### src/rtl/mem_bank_arb_pkg.sv
// Shared types and helpers for mem_bank_arbiter: power-state encoding,
// response latency and the round-robin first-one search.
package mem_bank_arb_pkg;

    typedef enum logic [1:0] {
        PWR_ON     = 2'd0,
        PWR_GATING = 2'd1,
        PWR_OFF    = 2'd2,
        PWR_WAKING = 2'd3
    } pwr_state_e;

    localparam int RespLatency = 1;
    localparam int MaxReq      = 32;

    // Index of the first set bit of req at or after ptr, wrapping modulo n; -1 when none.
    function automatic int rr_first_one(input logic [MaxReq-1:0] req,
                                        input int ptr,
                                        input int n);
        int idx;
        int sel;
        sel = -1;
        for (int i = 0; i < MaxReq; i++) begin
            idx = ptr + i;
            if (idx >= n) begin
                idx = idx - n;
            end else begin
                idx = idx;
            end
            if ((i < n) && (sel < 0) && req[idx[4:0]]) begin
                sel = idx;
            end else begin
                sel = sel;
            end
        end
        return sel;
    endfunction

endpackage

### src/rtl/mem_bank_pwr_fsm.sv
// Idle counter and power-gate handshake sequencer for the shared SRAM bank.
// awake_o is high only in ON; grants are suppressed in every other state.
module mem_bank_pwr_fsm
    import mem_bank_arb_pkg::*;
#(
    parameter int IdleCycles = 16
) (
    input  logic clk_i,
    input  logic rst_ni,
    input  logic req_any_i,
    input  logic rvalid_any_i,
    input  logic pwrgate_ack_ni,
    output logic awake_o,
    output logic pwrgate_no
);

    localparam int CntW = (IdleCycles > 1) ? $clog2(IdleCycles) : 1;

    pwr_state_e      state_q;
    logic [CntW-1:0] cnt_q;
    logic            awake_q;
    logic            pwrgate_q;

    // Power state, idle counter and registered handshake outputs.
    always_ff @(posedge clk_i or negedge rst_ni) begin
        if (!rst_ni) begin
            state_q   <= PWR_ON;
            cnt_q     <= '0;
            awake_q   <= 1'b1;
            pwrgate_q <= 1'b1;
        end else begin
            case (state_q)
                PWR_ON: begin
                    if (req_any_i || rvalid_any_i) begin
                        cnt_q <= '0;
                    end else if (cnt_q == CntW'(IdleCycles - 1)) begin
                        cnt_q     <= '0;
                        state_q   <= PWR_GATING;
                        awake_q   <= 1'b0;
                        pwrgate_q <= 1'b0;
                    end else begin
                        cnt_q <= cnt_q + CntW'(1);
                    end
                end
                // A request seen here must wait for OFF before waking.
                PWR_GATING: begin
                    if (!pwrgate_ack_ni) begin
                        state_q <= PWR_OFF;
                    end else begin
                        state_q <= PWR_GATING;
                    end
                end
                PWR_OFF: begin
                    if (req_any_i) begin
                        state_q   <= PWR_WAKING;
                        pwrgate_q <= 1'b1;
                    end else begin
                        state_q <= PWR_OFF;
                    end
                end
                PWR_WAKING: begin
                    if (pwrgate_ack_ni) begin
                        state_q <= PWR_ON;
                        awake_q <= 1'b1;
                    end else begin
                        state_q <= PWR_WAKING;
                    end
                end
                default: begin
                    state_q   <= PWR_ON;
                    cnt_q     <= '0;
                    awake_q   <= 1'b1;
                    pwrgate_q <= 1'b1;
                end
            endcase
        end
    end

    assign awake_o    = awake_q;
    assign pwrgate_no = pwrgate_q;

endmodule

### src/rtl/mem_bank_arbiter.sv
// Round-robin arbiter sharing one single-port SRAM bank among NumReq requesters.
// Define MEM_BANK_ARB_PWRGATE_EN to build the idle power-gate sequencer.
module mem_bank_arbiter
    import mem_bank_arb_pkg::*;
#(
    parameter int NumReq     = 2,
    parameter int NumWords   = 1024,
    parameter int DataWidth  = 32,
    parameter int AddrWidth  = (NumWords > 1) ? $clog2(NumWords) : 1,
    parameter int IdleCycles = 16
) (
    input  logic                          clk_i,
    input  logic                          rst_ni,
    input  logic [NumReq-1:0]             req_i,
    input  logic [NumReq-1:0]             we_i,
    input  logic [NumReq*AddrWidth-1:0]   addr_i,
    input  logic [NumReq*DataWidth-1:0]   wdata_i,
    input  logic [NumReq*4-1:0]           be_i,
    output logic [NumReq-1:0]             gnt_o,
    output logic [NumReq-1:0]             rvalid_o,
    output logic [DataWidth-1:0]          rdata_o,
    output logic                          mem_req_o,
    output logic                          mem_we_o,
    output logic [AddrWidth-1:0]          mem_addr_o,
    output logic [DataWidth-1:0]          mem_wdata_o,
    output logic [3:0]                    mem_be_o,
    input  logic [DataWidth-1:0]          mem_rdata_i,
    output logic                          pwrgate_no,
    input  logic                          pwrgate_ack_ni
);

    localparam int PtrW = (NumReq > 1) ? $clog2(NumReq) : 1;

    logic [PtrW-1:0]   rr_ptr_q;
    logic [PtrW-1:0]   rr_ptr_d;
    logic [NumReq-1:0] gnt_s;
    logic [NumReq-1:0] rsp_pipe_q [RespLatency];
    logic              awake_s;
    int                sel_s;

`ifdef MEM_BANK_ARB_PWRGATE_EN
    mem_bank_pwr_fsm #(
        .IdleCycles (IdleCycles)
    ) u_pwr_fsm (
        .clk_i          (clk_i),
        .rst_ni         (rst_ni),
        .req_any_i      (|req_i),
        .rvalid_any_i   (|rvalid_o),
        .pwrgate_ack_ni (pwrgate_ack_ni),
        .awake_o        (awake_s),
        .pwrgate_no     (pwrgate_no)
    );
`else
    logic unused_pwr_s;
    assign unused_pwr_s = pwrgate_ack_ni | (IdleCycles < 1);
    assign awake_s      = 1'b1;
    assign pwrgate_no   = 1'b1;
`endif

    // Round-robin grant search and next pointer.
    always_comb begin
        gnt_s    = '0;
        rr_ptr_d = rr_ptr_q;
        sel_s    = rr_first_one(MaxReq'(req_i), int'(rr_ptr_q), NumReq);
        for (int k = 0; k < NumReq; k++) begin
            gnt_s[k] = awake_s && (sel_s == k);
        end
        if (|gnt_s) begin
            rr_ptr_d = (sel_s == NumReq - 1) ? '0 : PtrW'(sel_s + 1);
        end else begin
            rr_ptr_d = rr_ptr_q;
        end
    end

    // AND-OR mux of the granted requester's payload; all zero without a grant.
    always_comb begin
        mem_we_o    = 1'b0;
        mem_addr_o  = '0;
        mem_wdata_o = '0;
        mem_be_o    = '0;
        for (int k = 0; k < NumReq; k++) begin
            mem_we_o    = mem_we_o    | (we_i[k] & gnt_s[k]);
            mem_addr_o  = mem_addr_o  | (addr_i[k*AddrWidth +: AddrWidth] & {AddrWidth{gnt_s[k]}});
            mem_wdata_o = mem_wdata_o | (wdata_i[k*DataWidth +: DataWidth] & {DataWidth{gnt_s[k]}});
            mem_be_o    = mem_be_o    | (be_i[k*4 +: 4] & {4{gnt_s[k]}});
        end
    end

    // Pointer and response-valid pipeline matching the bank's read latency.
    always_ff @(posedge clk_i or negedge rst_ni) begin
        if (!rst_ni) begin
            rr_ptr_q <= '0;
            for (int i = 0; i < RespLatency; i++) begin
                rsp_pipe_q[i] <= '0;
            end
        end else begin
            rr_ptr_q      <= rr_ptr_d;
            rsp_pipe_q[0] <= gnt_s;
            for (int i = 1; i < RespLatency; i++) begin
                rsp_pipe_q[i] <= rsp_pipe_q[i-1];
            end
        end
    end

    assign gnt_o     = gnt_s;
    assign mem_req_o = |gnt_s;
    assign rvalid_o  = rsp_pipe_q[RespLatency-1];
    assign rdata_o   = mem_rdata_i;

endmodule

### config.mk
export PLATFORM = ihp-sg13g2
export DESIGN_NAME = mem_bank_arbiter
export DESIGN_NICKNAME = d
export VERILOG_FILES = /design/src/rtl/mem_bank_arb_pkg.sv /design/src/rtl/mem_bank_pwr_fsm.sv /design/src/rtl/mem_bank_arbiter.sv
export SDC_FILE = /design/constraint.sdc
export NUM_CORES = 1
export LEC_CHECK = 0
export ABC_AREA = 1
export BUFFER_PORTS_ARGS = -buffer_cell sg13g2_buf_2
export CAP_MARGIN = 20
export CORE_MARGIN = 35
export CORE_UTILIZATION = 26
export CTS_CLUSTER_DIAMETER = 40
export DETAILED_ROUTE_END_ITERATION = 7
export PLACE_DENSITY = 0.9
export REMOVE_ABC_BUFFERS = 1
export SYNTH_ARGS = -nofsm -noshare
export SYNTH_HDL_FRONTEND = slang
export SYNTH_SLANG_ARGS = --single-unit
### constraint.sdc
create_clock -name clk_i -period 0.8 [get_ports clk_i]
set_input_delay 0.08 -clock clk_i [delete_from_list [all_inputs] [get_ports clk_i]]
set_output_delay 0.08 -clock clk_i [all_outputs]
set_load 0.01 [all_outputs]
[After elaboration in Yosys (flattened, before gate mapping)]
Index checks and enable logic that the tools add are counted.
Word-level totals
  output and inout port bits: 85
  input port bits: 131
  word-level logic and storage cells: 36
  register bits after elaboration: 3
Operators by class
  eq/ne operators: 1
  $add $sub $neg: 4
  muxes and demuxes: 9
  bitwise logic cells: 12
  magnitude comparators: 5
  reduce and logical (&&, ||, !) cells: 3
Operators with widths (number)
  $mux W32: 4
  $and A32 B32 Y32: 2
  $eq A32 B2 Y1 const B: 1
  $logic_not A32 Y1: 1
  $lt A32 B1 Y1 const B: 1
  $or A32 B32 Y32: 1
  $and A10 B10 Y10: 2
  $lt A5 B6 Y1 const B: 2
  $bmux W1 S5: 2
  $or A10 B10 Y10: 1
  $and A4 B4 Y4: 2
  $or A4 B4 Y4: 1
  $mux W1: 3
  $sub A1 B2 Y3 const B: 1
  $sub A2 B2 Y3 const B: 1
  $add A1 B1 Y2 const B: 1
  $and A1 B1 Y1: 2
  $ge A1 B2 Y1 const B: 1
  $ge A2 B2 Y1 const B: 1
  $reduce_or A2 Y1: 1
  $add A1 B1 Y1 const B: 1
  $logic_and A1 B1 Y1: 1
  $or A1 B1 Y1: 1

[Longest topological paths before layout]
Gate-level depths: netlist (run 1).
  word-level depth: 11
  gate-level depth with buffers: 6
  mapped depth without buffers: 4

[Worst setup path before layout (run 1)]
OpenSTA, ideal clock, no wires.
  path type: register to register
  start point: register rr_ptr_q
  end point: register rsp_pipe_q, in the netlist rvalid_o[0]
  clock period less this slack: 736 ps
  buffers on the path: 2
  cell stages (with the launch flop): 6
  setup time: 146 ps
  slack: 64 ps
  data arrival time: 590 ps
  data required time: 654 ps
  cells stage by stage: dfrbpq_1 nand2_1 buf_2 buf_2 inv_1 nor2_1
Between the ends
  longest elaborated chain between the ends: 9
  elaborated cells between the ends (all ways): 16
  classes of those cells: 3 x add/sub; 3 x order compare; 8 x mux; 2 x reduce/logical
Ends and longest elaborated chain
  start, declared: line mem_bank_arbiter.sv:34  | logic [PtrW-1:0] rr_ptr_q;
  start signal, assigned: line mem_bank_arbiter.sv:97  | rr_ptr_q <= rr_ptr_d;
  $sub A1 B2 Y3 / $ge A1 B2 Y1 (equally long branches): line mem_bank_arb_pkg.sv:25, mem_bank_arb_pkg.sv:24
  $mux W32: line mem_bank_arb_pkg.sv:24  | if (idx >= n) begin
  $bmux W1 S5: line mem_bank_arb_pkg.sv:29  | if ((i < n) && (sel < 0) && req[idx[4:0]]) begin
  $mux W1 (implied by the code): line mem_bank_arb_pkg.sv:29
  $mux W32: line mem_bank_arb_pkg.sv:29
  $lt A32 B1 Y1: line mem_bank_arb_pkg.sv:29
  $logic_and A1 B1 Y1: line mem_bank_arb_pkg.sv:29
  $mux W32 (*): line mem_bank_arb_pkg.sv:29
  $logic_not A32 Y1 (*): line mem_bank_arbiter.sv:66  | gnt_s[k] = awake_s && (sel_s == k);
  net gnt_o[0]: line mem_bank_arbiter.sv:19  | output logic [NumReq-1:0] gnt_o,
  end signal, assigned by index: line mem_bank_arbiter.sv:100  | rsp_pipe_q[i] <= rsp_pipe_q[i-1];
  end, declared: line mem_bank_arbiter.sv:37  | logic [NumReq-1:0] rsp_pipe_q [RespLatency];
The timed path passes the listed nets; every way through them passes the cells marked *. The select of a mux whose other input is x is not followed.
A chain may end at the register's enable or synchronous reset.

[Worst setup path in the final report (run 1)]
  start point: register rr_ptr_q
  end point: output port gnt_o[0]
Between the ends
  longest elaborated chain between the ends: 9
  elaborated cells between the ends (all ways): 16
  classes of those cells: 3 x add/sub; 3 x order compare; 8 x mux; 2 x reduce/logical
Ends and longest elaborated chain (line)
  $sub A1 B2 Y3 / $ge A1 B2 Y1 (equally long branches): mem_bank_arb_pkg.sv:25, mem_bank_arb_pkg.sv:24
  $mux W32: mem_bank_arb_pkg.sv:24
  $bmux W1 S5: mem_bank_arb_pkg.sv:29
  $mux W1 (implied by the code): mem_bank_arb_pkg.sv:29
  $mux W32: mem_bank_arb_pkg.sv:29
  $lt A32 B1 Y1: mem_bank_arb_pkg.sv:29
  $logic_and A1 B1 Y1: mem_bank_arb_pkg.sv:29
  $mux W32 (*): mem_bank_arb_pkg.sv:29
  $logic_not A32 Y1 (*): mem_bank_arbiter.sv:66
  end, declared: mem_bank_arbiter.sv:19
Every way passes the cells marked *; elsewhere a longest branch is shown, timed or not. The select of a mux whose other input is x is not followed.

==> results.json, run 1 <==
{
  "die_area_um2": 23300,
  "overflow": 0,
  "hold_violations": 0,
  "r2r_cells": 10,
  "routed_via_density": 5.08,
  "yosysSeqAreaShare": 0.0830,
  "dr_total_vias": 1762,
  "post-route-period-util": 1.23,
  "syn_area_um2": 1770,
  "synthDistinctLibCells": 12,
  "yosysTopAreaCellShare": 0.393,
  "cts_inserted_buffers": 3,
  "nets": 479,
  "cts_tree": "built",
  "fmax_mhz": 1020,
  "setup_tns_ns": -8.02,
  "die_y_um": 153,
  "drive_above_1_share": 0.674,
  "p_per_area_nw_per_um2": 408,
  "antenna_found_initial": 0,
  "clockBufferDepth": 2,
  "syn_avg_cell_area_um2": 8.72,
  "maxCapViolCount": 0,
  "cp_top_family": "buffers and inverters",
  "routedWlPerCell_um": 37.8,
  "hpwl_um": 10700,
  "worstReg2RegStart": "rr_ptr_q$_DFFE_PN0P_",
  "cp.buffers_inverters": 4,
  "timing.hold.ws_ns": 0.115,
  "gp_congestion": 0.632,
  "synth.area.top_cells": "nand2_1 39%, nand3_1 24%, buf_1 15%, dfrbpq_1 8.3%, buf_8 5.3%",
  "hold_class": "input pin to asynchronous set/reset pin",
  "fp-row-count": 21,
  "drc_errors": 0,
  "irDropWorstVdd_uv": 8850,
  "slew_headroom": 0.937,
  "grt_start_max_net_pins": 9,
  "layout.cells.non_filler": 347,
  "clkTransAtPathRegs_ns": 0.03,
  "r2r_end": "rr_ptr_q$_DFFE_PN0P_",
  "setup_viol": 50,
  "outcome": "finished with violations",
  "cp-end-kind": "output pin",
  "maxSlewViolCount": 0,
  "path_cells": "nand2_1 -> buf_8 -> buf_1 -> inv_1 -> nor2_1 -> buf_2",
  "required_ns": 0.72,
  "dp_slack_ns": -0.233,
  "setup_slack_ns": -0.184,
  "grt_setup_unrepaired": "yes",
  "cts_hold_buf": 0,
  "grt_first_pass_wirelength_um": 16200,
  "crit_path_max_incr_delay_ns": 0.19,
  "drtIter0Drc": 128,
  "crit_path_top_delay_cell": "dfrbpq_2",
  "tap-cell-count": 0,
  "p_total_mw": 1.61,
  "yosysTopAreaCell": "nand2_1",
  "critPathArrivalTime_ns": 0.90,
  "clock-sinks": 3,
  "ys_warn_count": 1,
  "clock_latency_ns": 0.15,
  "track_usage": 0.0669,
  "start_util": 0.272,
  "r2r_setup_slack_ns": -0.14,
  "pin_count": 216,
  "netlist_instances": 203,
  "crit_fanout": 8,
  "antenna_left": 0,
  "wirelength_um": 13100,
  "syn_to_final_growth_pct": 123,
  "die_x_um": 153,
  "io_buffers": 149,
  "antennaDiodeCount": 0,
  "core_um2": 6520,
  "drv_fanout": 0,
  "fill_cells": 379,
  "failed_checks": "setup timing",
  "grt_pass1_vias": 1730,
  "first_pass_iters": 5,
  "critical_path_class": "register to output pin",
  "startpoint_type": "register",
  "cts-root-buf": "buf_4",
  "worstMarginPinSlew_ns": 0.159,
  "place_inst": 333,
  "p_leak_nw": 206,
  "ys_ff_latch": 3,
  "htreeDepth": 1,
  "period_needed_ns": 0.984,
  "final.setup_skew_ns": 0.00204
}
layout by cell type, fill, tap and decap left out:
| cell type | Yosys | final |
|---|---|---|
| nor2_1 | 1 | 1 |
| buf_2 | 7 | 132 |
| dfrbpq_2 | 0 | 1 |
| buf_4 | 1 | 7 |
| dfrbpq_1 | 3 | 2 |
| inv_1 | 4 | 4 |
| inv_2 | 0 | 1 |
| nand2_1 | 96 | 41 |
| buf_8 | 4 | 30 |
| nand2_2 | 0 | 55 |
| buf_16 | 0 | 6 |
| buf_1 | 37 | 17 |
| nand3_1 | 47 | 47 |
| a21oi_2 | 1 | 2 |
| tiehi | 1 | 1 |
cell usage after synthesis:
| library cell | n |
|---|---|
| a21oi_1 | 1 |
| inv_1 | 4 |
| nand3_1 | 47 |
| tiehi | 1 |
| a21oi_2 | 1 |
| nor2_1 | 1 |
| buf_8 | 4 |
| nand2_1 | 96 |
| buf_1 | 37 |
| buf_2 | 7 |
| dfrbpq_1 | 3 |
| buf_4 | 1 |
final cells by class:
type / count / area, um^2 / share of cell area
Clock buffer: 3 / 43.5 / 0.0110
Clock inverter: 1 / 5.44 / 0.00138
Inverter: 4 / 23.6 / 0.00598
Multi-Input combinational cell: 146 / 1360 / 0.344
Sequential cell: 3 / 149 / 0.0377
Tie cell: 1 / 7.26 / 0.00184
Timing Repair Buffer: 189 / 2360 / 0.598
how the worst max path moves through the flow:
stage / start / to / cells past startpoint
6_report: rr_ptr_q$_DFFE_PN0P_ / gnt_o[0] / 6
5_1_grt: rr_ptr_q$_DFFE_PN0P_ / mem_be_o[2] / 8
4_1_cts: rr_ptr_q$_DFFE_PN0P_ / mem_wdata_o[26] / 7
3_5_place_dp: rr_ptr_q$_DFFE_PN0P_ / mem_wdata_o[8] / 8
3_3_place_gp: rr_ptr_q$_DFFE_PN0P_ / mem_wdata_o[27] / 7
2_1_floorplan: rr_ptr_q$_DFFE_PN0P_ / rvalid_o[0]$_DFF_PN0_ / 3
layer usage:
| layer | share of wire | vias up | GRT usage | wire [um] |
|---|---|---|---|---|
| Metal4 | 0.020 | 8 | 0 | 265 |
| Metal1 | - | 898 | - | - |
| Metal5 | 0.015 | - | 0.00419 | 197 |
| Metal3 | 0.45 | 56 | 0.115 | 5850 |
| Metal2 | 0.52 | 800 | 0.151 | 6810 |
kinds of logic after synthesis:
| logic type | after synthesis | share of synthesized area |
|---|---|---|
| compound gates | 2 | 0.0133 |
| buf+inv | 53 | 0.261 |
| flops | 3 | 0.0830 |
| other cells | 1 | 0.00410 |
| simple gates | 144 | 0.638 |
through the flow:
step | area, um^2 | util
final | 3950 | 0.606
after global routing | 3950 | 0.606
after CTS | 3570 | 0.547
after detailed placement | 3040 | 0.467
after global placement | 3040 | 0.466
after floorplan | 1330 | -
sequential cells by signal, summed over array words and instances (netlist names):
signal / flops
rvalid_o: 2
rr_ptr_q: 1
worst reg2reg max path: cells and delay by family (launching register included):
family / cells / stage delay (ns)
compound gates: 1 / 0.06
buf+inv: 9 / 0.57
flops: 1 / 0.19
where the power goes:
part           total, mW  switching (mW)  internal, mW
clock              0.192          0.0525         0.140
sequential         0.226         0.00521         0.221
combinational       1.19           0.500         0.692
total               1.61           0.558          1.05
what timing repair did:
item | 4_1_cts | 5_1_grt
resized for setup | 55 | 47
pin swaps | 2 | 1
setup buffers | 9 | 2
setup endpoints to repair | 49 | 51
No activity file was read; power rests on OpenSTA's default activity.
==> run 2: changes to the inputs <==
--- a/config.mk
+++ b/config.mk
@@ -12,7 +12,9 @@
 export CORE_UTILIZATION = 26
 export CTS_CLUSTER_DIAMETER = 40
 export DETAILED_ROUTE_END_ITERATION = 7
+export GPL_ROUTABILITY_DRIVEN = 0
 export PLACE_DENSITY = 0.9
+export RECOVER_POWER = 100
 export REMOVE_ABC_BUFFERS = 1
 export SYNTH_ARGS = -nofsm -noshare
 export SYNTH_HDL_FRONTEND = slang
==> run 2 against run 1 <==
Against the previous run: the flow still finishes with violations (setup timing); wire length about the same; clock skew about the same; maximum frequency about the same; final cell count unchanged; utilization decreased by 0.084 points; final area decreased by 0.14%; sequential power about the same; highest routed layer unchanged.
==> results.json, run 2 (synthesized netlist as in run 1, its figures left out) <==
{
  "outcome": "finished with violations",
  "failed_checks": "setup timing",
  "grt_setup_unrepaired": "yes",
  "cts_inserted_buffers": 3,
  "routed_via_density": 5.06,
  "wirelength_um": 13100,
  "track_usage": 0.0669,
  "clock-sinks": 3,
  "critical_path_class": "register to output pin",
  "route.layer.metal2.wl_um": 6880,
  "first_pass_iters": 4,
  "multiInputGateArea_um2": 1360,
  "critPathArrivalTime_ns": 0.90,
  "cts_hold_buf": 0,
  "grt_start_max_net_pins": 9,
  "clock_latency_ns": 0.15,
  "antenna_found_initial": 0,
  "drc_errors": 0,
  "maxSlewViolCount": 0,
  "final_common_cell": "buf_2",
  "crit_path_max_incr_delay_ns": 0.19,
  "routedWlPerCell_um": 37.8,
  "dp_slack_ns": -0.233,
  "period_needed_ns": 0.984,
  "cts_tree": "built",
  "worstMarginPinSlew_ns": 0.159,
  "hold_violations": 0,
  "drtIter0Drc": 129,
  "maxCapViolCount": 0,
  "drive_above_1_share": 0.666,
  "antenna_left": 0,
  "clkTransAtPathRegs_ns": 0.03,
  "io_buffers": 149,
  "fmax_mhz": 1020,
  "core_um2": 6520,
  "cp_top_family": "buffers and inverters",
  "p_leak_nw": 206,
  "grt_pass1_vias": 1730,
  "die_x_um": 153,
  "layout.cells.non_filler": 347,
  "cp.buffers_inverters": 5,
  "p_total_mw": 1.61,
  "clockBufferDepth": 2,
  "final.setup_skew_ns": 0.00173,
  "required_ns": 0.72,
  "crit_path_top_delay_cell": "dfrbpq_2",
  "irDropWorstVdd_uv": 8830,
  "antennaDiodeCount": 0,
  "hold_class": "input pin to asynchronous set/reset pin",
  "crit_fanout": 8,
  "hpwl_um": 10700,
  "dr_total_vias": 1755,
  "top_layer": "Metal5",
  "wl_metal4_um": 191,
  "slew_headroom": 0.937,
  "startpoint_type": "register",
  "pin_count": 216,
  "die_y_um": 153,
  "path_cells": "inv_2 -> a21oi_2 -> buf_8 -> buf_16 -> buf_16 -> nand2_2 -> nand2_2 -> buf_2",
  "fp-row-count": 21,
  "route.metal3.wl_um": 5850,
  "cts-root-buf": "buf_4",
  "tap-cell-count": 0,
  "start_util": 0.272,
  "place_inst": 333,
  "grt_first_pass_wirelength_um": 16200,
  "p_per_area_nw_per_um2": 408,
  "setup_slack_ns": -0.184,
  "setup_viol": 50,
  "fill_cells": 381,
  "die_area_um2": 23300,
  "htreeDepth": 1,
  "cp-end-kind": "output pin",
  "drv_fanout": 0,
  "syn_to_final_growth_pct": 123,
  "overflow": 0,
  "most-common-layout-cells": "129 x buf_2, 55 x nand2_2, 47 x nand3_1",
  "post-route-period-util": 1.23,
  "nets": 479,
  "largest_reg_flops": 2,
  "seq_area_um2": 149
}
==> run 2: through the flow <==
stage               hold slack, ns  setup TNS (ns)   util  cell area [um^2]
finish                       0.150           -8.06  0.605              3940
detailed placement           0.160           -5.97  0.467              3040
global placement             0.160               0  0.466              3040
floorplan                    0.160          -13.64      -              1330
CTS                          0.112           -7.72  0.547              3570
global route                 0.154          -10.40  0.605              3940
==> run 2: final cells by class <==
cell class,count,share of cell area
clock buffer,3,0.0110
clock inverter,1,0.00138
inverter,4,0.00599
multi-input combinational,146,0.345
sequential,3,0.0378
tie,1,0.00184
timing repair buffer,189,0.597
==> run 2: routing by layer <==
metal / up-vias / global-route usage
Metal2: 801 / 0.151
Metal3: 48 / 0.115
Metal5: - / 0.00419
Metal4: 8 / 0
Metal1: 898 / -
==> run 2: what timing repair did <==
item | 4_1_cts | 5_1_grt
pin swaps | 2 | 1
setup buffers | 9 | 2
endpoints found under the setup margin | 49 | 51
gates resized for setup | 55 | 47
==> run 2: report_power, final <==
group | switching, mW | internal (mW)
registers | 0.00510 | 0.221
clock network | 0.0517 | 0.140
logic | 0.501 | 0.690
total | 0.558 | 1.05
==> run 2: worst paths after layout <==
path | from | to | slack [ns] | cells after the start
worst max register to register | rr_ptr_q$_DFFE_PN0P_ | rr_ptr_q$_DFFE_PN0P_ | -0.15 | 10
max in group asynchronous | rst_ni | rr_ptr_q$_DFFE_PN0P_ | 0.63 | 1
worst max-delay path | rr_ptr_q$_DFFE_PN0P_ | mem_be_o[3] | -0.18 | 8
worst min register to register | rr_ptr_q$_DFFE_PN0P_ | rvalid_o[1]$_DFF_PN0_ | 0.50 | 4
worst min-delay path | rst_ni | rvalid_o[0]$_DFF_PN0_ | 0.15 | 1
min in group clk_i | mem_rdata_i[15] | rdata_o[15] | 0.16 | 0
==> run 2: worst reg2reg max path: cells and delay by family, from the launching register on <==
| family | cells | stage delay (ns) |
|---|---|---|
| AOI/OAI and AO/OA | 1 | 0.06 |
| buffers and inverters | 9 | 0.58 |
| DFF | 1 | 0.19 |
==> run 3: changes to the inputs <==
--- a/config.mk
+++ b/config.mk
@@ -13,7 +13,7 @@
 export CTS_CLUSTER_DIAMETER = 40
 export DETAILED_ROUTE_END_ITERATION = 7
 export GPL_ROUTABILITY_DRIVEN = 0
-export PLACE_DENSITY = 0.9
+export PLACE_DENSITY = 0.79
 export RECOVER_POWER = 100
 export REMOVE_ABC_BUFFERS = 1
 export SYNTH_ARGS = -nofsm -noshare
==> run 3 against run 2 <==
Against the previous run: the run still ends with setup timing unresolved; non-clock buffer count rose by 3; count of clock-buffer cells in the layout did not move; combinational power rose by 16%; largest power group unchanged.
==> results.json, run 3 (synthesized netlist as in run 1, its figures left out) <==
{
  "outcome": "finished with violations",
  "failed_checks": "setup timing",
  "most-common-layout-cells": "113 x buf_2, 86 x nand2_2, 52 x buf_8",
  "dp_slack_ns": -0.0240,
  "final_common_cell": "buf_2",
  "core_um2": 6520,
  "cts-root-buf": "buf_4",
  "cts_hold_buf": 0,
  "crit_path_max_incr_delay_ns": 0.20,
  "drv_fanout": 0,
  "grt_start_max_net_pins": 9,
  "fin_area_um2": 4350,
  "drive_above_1_share": 0.757,
  "fmax_mhz": 1040,
  "crit_fanout": 6,
  "clkTransAtPathRegs_ns": 0.03,
  "die_x_um": 153,
  "drtIter0Drc": 116,
  "wirelength_um": 13400,
  "fill_cells": 328,
  "antenna_left": 0,
  "cp_top_family": "buffers and inverters",
  "placed_area_um2": 3000,
  "p_total_mw": 1.80,
  "nets": 482,
  "crit_path_top_delay_cell": "dfrbpq_2",
  "setup_slack_ns": -0.160,
  "pin_count": 216,
  "cp-end-kind": "output pin",
  "drc_errors": 0,
  "post-route-period-util": 1.20,
  "final.setup_skew_ns": 0.00134,
  "wl_metal4_um": 142,
  "setup_tns_ns": -6.56,
  "dr_total_vias": 1754,
  "routed_via_density": 5.01,
  "setup_viol": 49,
  "io_buffers": 149,
  "grt_pass1_vias": 1724,
  "startpoint_type": "register",
  "syn_to_final_growth_pct": 146,
  "track_usage": 0.0655,
  "p_leak_nw": 199,
  "die_y_um": 153,
  "cp.buffers_inverters": 4,
  "timing.hold.ws_ns": 0.141,
  "antenna_found_initial": 0,
  "clock_latency_ns": 0.15,
  "maxSlewViolCount": 0,
  "critical_path_class": "register to output pin",
  "slew_headroom": 0.938,
  "cts_inserted_buffers": 3,
  "place_inst": 333,
  "cts_tree": "built",
  "p_per_area_nw_per_um2": 413,
  "htreeDepth": 1,
  "first_pass_iters": 4,
  "post-route-util": 0.668,
  "hold_violations": 0,
  "maxCapViolCount": 0,
  "route.metal3.wl_um": 6210,
  "required_ns": 0.72,
  "layout.cells.non_filler": 350,
  "irDropWorstVdd_uv": 4040,
  "antennaDiodeCount": 0,
  "overflow": 0,
  "grt_first_pass_wirelength_um": 15900,
  "hold_class": "input pin to asynchronous set/reset pin",
  "die_area_um2": 23300,
  "path_cells": "inv_4 -> a21oi_2 -> buf_8 -> buf_16 -> nand2_2 -> nand2_2 -> buf_8",
  "critPathArrivalTime_ns": 0.88,
  "tap-cell-count": 0,
  "worstMarginPinSlew_ns": 0.156,
  "fp-row-count": 21,
  "period_needed_ns": 0.960,
  "clock-sinks": 3,
  "grt_setup_unrepaired": "yes",
  "routedWlPerCell_um": 38.3,
  "route.layer.metal2.wl_um": 6990,
  "start_util": 0.272,
  "hpwl_um": 10400,
  "largest_reg_flops": 2,
  "clockBufferDepth": 2
}
-- run 3: cell types whose count changed in the layout (fill, tap and decap cells not counted), sizes merged --
cell  delta
buf      +3
-- run 3: layout make-up --
cell class / instances / area (um^2) / share of cell area
Timing Repair Buffer: 192 / 2650 / 0.608
Sequential cell: 3 / 149 / 0.0342
Tie cell: 1 / 7.26 / 0.00167
Clock buffer: 3 / 43.5 / 0.0100
Clock inverter: 1 / 5.44 / 0.00125
Multi-Input combinational cell: 146 / 1470 / 0.338
Inverter: 4 / 29.0 / 0.00668
-- run 3: worst paths after layout --
path | from | end | slack, ns | cells past startpoint
max | rr_ptr_q$_DFFE_PN0P_ | mem_wdata_o[19] | -0.16 | 7
min | rst_ni | rr_ptr_q$_DFFE_PN0P_ | 0.14 | 1
max reg2reg | rr_ptr_q$_DFFE_PN0P_ | rr_ptr_q$_DFFE_PN0P_ | -0.14 | 10
min reg2reg | rr_ptr_q$_DFFE_PN0P_ | rr_ptr_q$_DFFE_PN0P_ | 0.48 | 4
max in group asynchronous | rst_ni | rvalid_o[1]$_DFF_PN0_ | 0.64 | 1
min in group clk_i | mem_rdata_i[10] | rdata_o[10] | 0.16 | 0
-- run 3: layer usage --
| layer | track usage | part of all wire |
|---|---|---|
| Metal3 | 0.124 | 0.46 |
| Metal5 | 0 | 0.0049 |
| Metal2 | 0.139 | 0.52 |
| Metal4 | 0 | 0.011 |
-- run 3: repair_timing --
item	CTS	global route
setup buffers	11	3
setup endpoints to repair	49	50
resized for setup	55	107
pin swaps	2	5
-- run 3: where the power goes --
part	internal [mW]	switching, mW
sequential	0.221	0.00680
clock	0.140	0.0462
combinational	0.833	0.549
total	1.19	0.602
